<file path="config.mk">
export PLATFORM = asap7
export DESIGN_NAME = glb_stream_arbiter
export DESIGN_NICKNAME = d
export VERILOG_FILES = /design/src/rtl/glb_stream_arbiter.sv
export SDC_FILE = /design/constraint.sdc
export NUM_CORES = 1
export LEC_CHECK = 0
export CAP_MARGIN = 20
export CORE_MARGIN = 1
export CORE_UTILIZATION = 40
export CORNER = BC
export DETAILED_ROUTE_END_ITERATION = 12
export DONT_BUFFER_PORTS = 1
export PLACE_DENSITY = 0.57
export SETUP_SLACK_MARGIN = 2.0
export SYNTH_ARGS = -nofsm -noshare
export SYNTH_HDL_FRONTEND = slang
export SYNTH_SLANG_ARGS = --single-unit
</file>
<file path="constraint.sdc">
# times in ps, capacitances in fF
create_clock -name clk -period 284 [get_ports clk]
set_input_delay 56.8 -clock clk [delete_from_list [all_inputs] [get_ports clk]]
set_output_delay 56.8 -clock clk [all_outputs]
set_load 2 [all_outputs]
</file>
<file path="src/rtl/glb_stream_arbiter.sv">
// Round-robin arbiter that grants one tile stream per block (header + payload) onto a shared
// GLB read-sink port; sequencing starts on flush falling and ends once every stream has finished.
module glb_stream_arbiter #(
   parameter int NUM_REQ    = 4,
   parameter int DATA_W     = 17,
   parameter int NUM_BLOCKS = 1,
   parameter int MAX_SIZE   = 2048
) (
   input  logic                       clk,
   input  logic                       rst_n,
   input  logic                       flush,
   input  logic [NUM_REQ*DATA_W-1:0]  req_data,
   input  logic [NUM_REQ-1:0]         req_valid,
   output logic [NUM_REQ-1:0]         req_ready,
   output logic [DATA_W-1:0]          out_data,
   output logic                       out_valid,
   input  logic                       out_ready,
   output logic [$clog2(NUM_REQ)-1:0] out_sel,
   output logic                       out_sop,
   output logic                       out_eop,
   output logic [NUM_REQ-1:0]         req_done,
   output logic                       done,
   output logic                       err_oversize
);
   localparam int SEL_W = $clog2(NUM_REQ);
   localparam int BLK_W = $clog2(NUM_BLOCKS + 1);
   localparam logic [DATA_W-1:0] MAX_SIZE_V = DATA_W'(MAX_SIZE);

   localparam logic [2:0] S_IDLE = 3'd0;
   localparam logic [2:0] S_ARB  = 3'd1;
   localparam logic [2:0] S_HDR  = 3'd2;
   localparam logic [2:0] S_BODY = 3'd3;
   localparam logic [2:0] S_DONE = 3'd4;

   logic [2:0]         r_state;
   logic               r_flush_q;
   logic [SEL_W-1:0]   r_rr_ptr;
   logic [SEL_W-1:0]   r_grant;
   logic [DATA_W-1:0]  r_size;
   logic [DATA_W-1:0]  r_beat_cnt;
   logic [DATA_W-1:0]  r_data_hold;
   logic [BLK_W-1:0]   r_blk_cnt [NUM_REQ];
   logic [NUM_REQ-1:0] r_req_done;
   logic               r_done;
   logic               r_err;

   logic [DATA_W-1:0]  w_req_arr [NUM_REQ];
   logic [SEL_W-1:0]   w_idx [NUM_REQ];
   logic [NUM_REQ-1:0] w_cand;
   logic               w_found;
   logic [SEL_W-1:0]   w_winner;
   logic [SEL_W-1:0]   w_rr_next;
   logic [NUM_REQ-1:0] w_grant_oh;
   logic [DATA_W-1:0]  w_gdata;
   logic               w_gvalid;
   logic               w_active;
   logic               w_hs;
   logic               w_last;
   logic               w_blk_end;
   logic [BLK_W-1:0]   w_blk_nxt;
   logic               w_blk_full;
   logic [NUM_REQ-1:0] w_req_done_nxt;

   for (genvar g = 0; g < NUM_REQ; g++) begin : g_unpack
      assign w_req_arr[g] = req_data[g*DATA_W +: DATA_W];
   end

   assign w_cand         = req_valid & ~r_req_done;
   assign w_rr_next      = (w_winner == SEL_W'(NUM_REQ - 1)) ? '0 : w_winner + SEL_W'(1);
   assign w_grant_oh     = {{(NUM_REQ-1){1'b0}}, 1'b1} << r_grant;
   assign w_gdata        = w_req_arr[r_grant];
   assign w_gvalid       = req_valid[r_grant];
   assign w_active       = ((r_state == S_HDR) || (r_state == S_BODY)) && !flush;
   assign w_hs           = w_active && w_gvalid && out_ready;
   assign w_blk_end      = w_hs && w_last;
   assign w_blk_nxt      = r_blk_cnt[r_grant] + BLK_W'(1);
   assign w_blk_full     = (w_blk_nxt == BLK_W'(NUM_BLOCKS));
   assign w_req_done_nxt = r_req_done | (w_blk_full ? w_grant_oh : '0);

   assign out_valid    = w_active && w_gvalid;
   assign req_ready    = w_active ? (w_grant_oh & {NUM_REQ{out_ready}}) : '0;
   assign out_data     = w_active ? w_gdata : r_data_hold;
   assign out_sel      = r_grant;
   assign out_sop      = w_active && (r_state == S_HDR);
   assign out_eop      = w_active && w_last;
   assign req_done     = r_req_done;
   assign done         = r_done;
   assign err_oversize = r_err;

   // Search order starting at the round-robin pointer, wrapping around.
   always_comb begin
      for (int k = 0; k < NUM_REQ; k++) begin
         w_idx[k] = SEL_W'((int'(r_rr_ptr) + k) % NUM_REQ);
      end
   end

   // First eligible requester in search order wins.
   always_comb begin
      w_found  = 1'b0;
      w_winner = '0;
      for (int k = 0; k < NUM_REQ; k++) begin
         if (!w_found && w_cand[w_idx[k]]) begin
            w_found  = 1'b1;
            w_winner = w_idx[k];
         end else begin
            w_found  = w_found;
            w_winner = w_winner;
         end
      end
   end

   // A zero-size header is itself the last beat of its block.
   always_comb begin
      if (r_state == S_HDR) begin
         w_last = (w_gdata == '0);
      end else begin
         w_last = (r_beat_cnt == r_size - DATA_W'(1));
      end
   end

   // Sequencer state, per-requester progress and sticky status; flush acts as a soft reset.
   always_ff @(posedge clk or negedge rst_n) begin
      if (!rst_n) begin
         r_state     <= S_IDLE;
         r_flush_q   <= 1'b0;
         r_rr_ptr    <= '0;
         r_grant     <= '0;
         r_size      <= '0;
         r_beat_cnt  <= '0;
         r_data_hold <= '0;
         r_req_done  <= '0;
         r_done      <= 1'b0;
         r_err       <= 1'b0;
         for (int i = 0; i < NUM_REQ; i++) r_blk_cnt[i] <= '0;
      end else begin
         r_flush_q <= flush;
         if (w_active) r_data_hold <= w_gdata;
         if (flush) begin
            r_state    <= S_IDLE;
            r_rr_ptr   <= '0;
            r_req_done <= '0;
            r_done     <= 1'b0;
            r_err      <= 1'b0;
            for (int i = 0; i < NUM_REQ; i++) r_blk_cnt[i] <= '0;
         end else begin
            case (r_state)
               S_IDLE: r_state <= r_flush_q ? S_ARB : S_IDLE;
               S_ARB: begin
                  if (w_found) begin
                     r_grant  <= w_winner;
                     r_rr_ptr <= w_rr_next;
                     r_state  <= S_HDR;
                  end
               end
               S_HDR: begin
                  if (w_hs) begin
                     r_size     <= w_gdata;
                     r_beat_cnt <= '0;
                     if (w_gdata > MAX_SIZE_V) r_err <= 1'b1;
                     if (!w_last) r_state <= S_BODY;
                  end
               end
               S_BODY: if (w_hs) r_beat_cnt <= r_beat_cnt + DATA_W'(1);
               S_DONE: r_state <= S_DONE;
               default: r_state <= S_IDLE;
            endcase
            if (w_blk_end) begin
               r_blk_cnt[r_grant] <= w_blk_nxt;
               r_req_done         <= w_req_done_nxt;
               if (&w_req_done_nxt) begin
                  r_state <= S_DONE;
                  r_done  <= 1'b1;
               end else begin
                  r_state <= S_ARB;
               end
            end
         end
      end
   end
endmodule

</file>
==> results by group <==
Critical path
  – CP Max Fanout: 8
  – Flop-to-flop setup slack: -27 ps
  – Type of origin of the critical path: register
  – Worst Setup End Kind: output pin
  – Critical path arrival: about 280 ps
  – Crit path kind: register to output pin
  – Worst path required time: 227 ps

Yosys
  – Register bit total from synthesis: a little under 70
  – Synth warnings: 1
  – Top post-synthesis cells by count: DFFASRHQNx1, NAND2x1, INVx1, AND3x1, OA211x2
  – Synth top area share: 0.376
  – Synth cell types: 32
  – Avg Cell Area, Syn: roughly 0.13 um^2
  – Async S/R FF share, synth: 1.00
  – Syn Std Cell Area: slightly below 70 um^2
  – Cell count after synthesis: 524
  – Top-count cell post-synth: DFFASRHQNx1
  – Most common flop cell mapped by yosys: DFFASRHQNx1
  – Seq/Total Area, Yosys: 0.376
  – Largest cells by area after synthesis: DFFASRHQNx1, NAND2x1, OA211x2
  – Area leader, netlist: DFFASRHQNx1

Place
  – Dpl ws: -0.847 ps
  – Hpwl dp: about 1200 um
  – Final GP Congestion: about 0.56
  – IO Port Bufs: 0
  – Placed Instance Area: between 70 and 80 um^2
  – Placed Cells incl. Taps: between 700 and 800

Run status
  – Status: complete, but fails checks
  – Failing checks: negative setup slack

Hold path
  – Hold Path Class: input pin to register

Clocking
  – H-tree levels: 3
  – CTS clk-pin slew, worst paths: ~17 ps
  – Root buf cell: BUFx4
  – TritonCTS clock tree: done
  – CTS Sinks: between 60 and 70
  – CTS max path bufs: 2
  – Worst skew pair latency: 49 ps
  – Inserted Clock Buffers: 9

Global routing
  – Largest net degree at the start of global routing: 70
  – Grt total ovfl: 0
  – Vias in the first global route: 4,884
  – First-pass GRT wire length: 2500 um
  – Total GRT Usage: 0.0856

Power
  – PwrDens: between 20,000 and 30,000 mW/mm^2
  – Final Total Pwr: around 2.2 mW
  – Maximum vdd drop: 0.00517 V
  – Pleak: approximately 47 nW

Layout
  – Final Instance Count excl. Fillers: around 750
  – Antenna diodes: 0
  – Area growth, synth to finish: 20.1%
  – Util after Layout: 0.491
  – Share of layout cells above drive strength 1: 0.358
  – Finished Cell Area: about 83 um^2
  – Nets: between 700 and 800

Timing
  – Slew margin rel.: 0.194
  – Least-Margin Pin Slew: between 200 and 300 ps
  – Final setup fails: 8
  – Unrepaired setup endpoints after global routing: yes
  – Fin worst setup slack: -49.8 ps
  – Final hold vios: 0
  – Final hold slack: 3.51 ps
  – Max-slew violations: 0
  – Final Cycle Share: 1.18
  – Crit path time final: between 300 and 400 ps
  – Max Clock Skew: approximately 3 ps
  – Setup TNS after final layout: -171 ps
  – Achievable Freq: around 3000 MHz

Floorplanning
  – Initial Utilization: 0.409
  – Die W: 15.2 um
  – Site Rows: between 40 and 50
  – I/O pin count: 108
  – Core area: between 150 and 200 um^2
  – Die area: 230 um^2
  – Die Y: 15.2 um

Drt
  – Drt wl/cell: 2.11 um
  – M3 WL: around 730 um
  – Initial DRC count: between 150 and 200
  – Antenna-violating nets left: 0
  – Pre-antenna DRT Iters: 4
  – Detailed Route WL: 1580 um
  – Vias: between 5,000 and 6,000
  – Wl on M2: 615 um
  – Residual DRC: 0
  – DR WL M4: 174 um
  – Vias/cell: approximately 7

Run
  – Max cap viols: 0
==> final cells by class <==
type / instances / area [um^2]
tap: 96 / 2.80
timing repair buffer: 71 / 7.26
tie: 69 / 3.02
sequential: 69 / 26.2
multi-input combinational: 369 / 39.5
fill: 898 / 86.6
inverter: 56 / 2.54
clock buffer: 15 / 2.10
clock inverter: 1 / 0.0729
==> flip-flops by register name (all words and copies together) (netlist names) <==
signal / cells
done: 1
err_oversize: 1
out_sel: 2
r_beat_cnt: 17
r_blk_cnt: 4
r_data_hold: 17
r_flush_q: 1
r_rr_ptr: 2
r_size: 17
r_state: 3
req_done: 4
==> metal layers <==
layer,vias up,part of all wire,GRT usage
M7,-,0,0
M1,1982,-,-
M2,2914,0.39,0.197
M4,59,0.11,0.0424
M5,0,0.038,0.0260
M6,0,0,0
M3,330,0.46,0.156
==> critical path, stage by stage (launching register included) <==
cell         delay (ps)
DFFASRHQNx1          48
BUFx6f               21
BUFx12f              17
NAND2x2              10
OA211x2              20
NOR2x1               10
OR4x1                30
NOR3x1               19
AND4x1               25
OA21x2               19
==> worst paths after layout <==
path | startpoint | to | depth (start not counted)
worst min-delay path | flush | err_oversize$_DFFE_PN0P_ | 1
min in group asynchronous | rst_n | r_beat_cnt[3]$_DFFE_PN0P_ | 1
worst min register to register | r_size[11]$_DFFE_PN0P_ | r_size[11]$_DFFE_PN0P_ | 1
worst max register to register | out_sel[0]$_DFFE_PN0P_ | r_beat_cnt[16]$_DFFE_PN0P_ | 11
worst max-delay path | out_sel[0]$_DFFE_PN0P_ | out_eop | 9
max in group asynchronous | rst_n | err_oversize$_DFFE_PN0P_ | 1
==> report_power, final <==
group          internal (mW)  switching (mW)  total [mW]
combinational          0.699           0.582        1.28
sequential             0.515           0.110       0.625
clock                  0.191           0.131       0.322
total                   1.41           0.823        2.23
==> timing repair <==
item	in CTS	in global routing
resized for setup	15	11
endpoints found under the setup margin	5	30
hold buffers	2	1
setup buffers	5	2
hold endpoints to repair	70	1
pin swaps	13	14
cloned	3	0
==> cell families (layout without fill, tap and decap cells) <==
kind of cell / Yosys count / count (layout) / synth area share
AO/OA/AOI/OAI: 136 / 136 / 0.219
XOR/XNOR: 28 / 28 / 0.0646
buffers and inverters: 85 / 143 / 0.0661
flip-flops: 69 / 69 / 0.376
other: 1 / 69 / 0.000629
AND/OR/NAND/NOR: 205 / 205 / 0.274
==> layout by cell type, fill, tap and decap left out, types with 13 or more instances in the layout <==
master	n
AND2x2	23
AND3x1	40
AO21x1	26
AOI21x1	15
BUFx3	53
DFFASRHQNx1	69
INVx1	53
NAND2x1	61
NOR2x1	17
OA211x2	35
OA21x2	30
OR2x2	13
TIEHIx1	69
XOR2x2	16
Note: power is estimated with default switching activity, not from simulation.
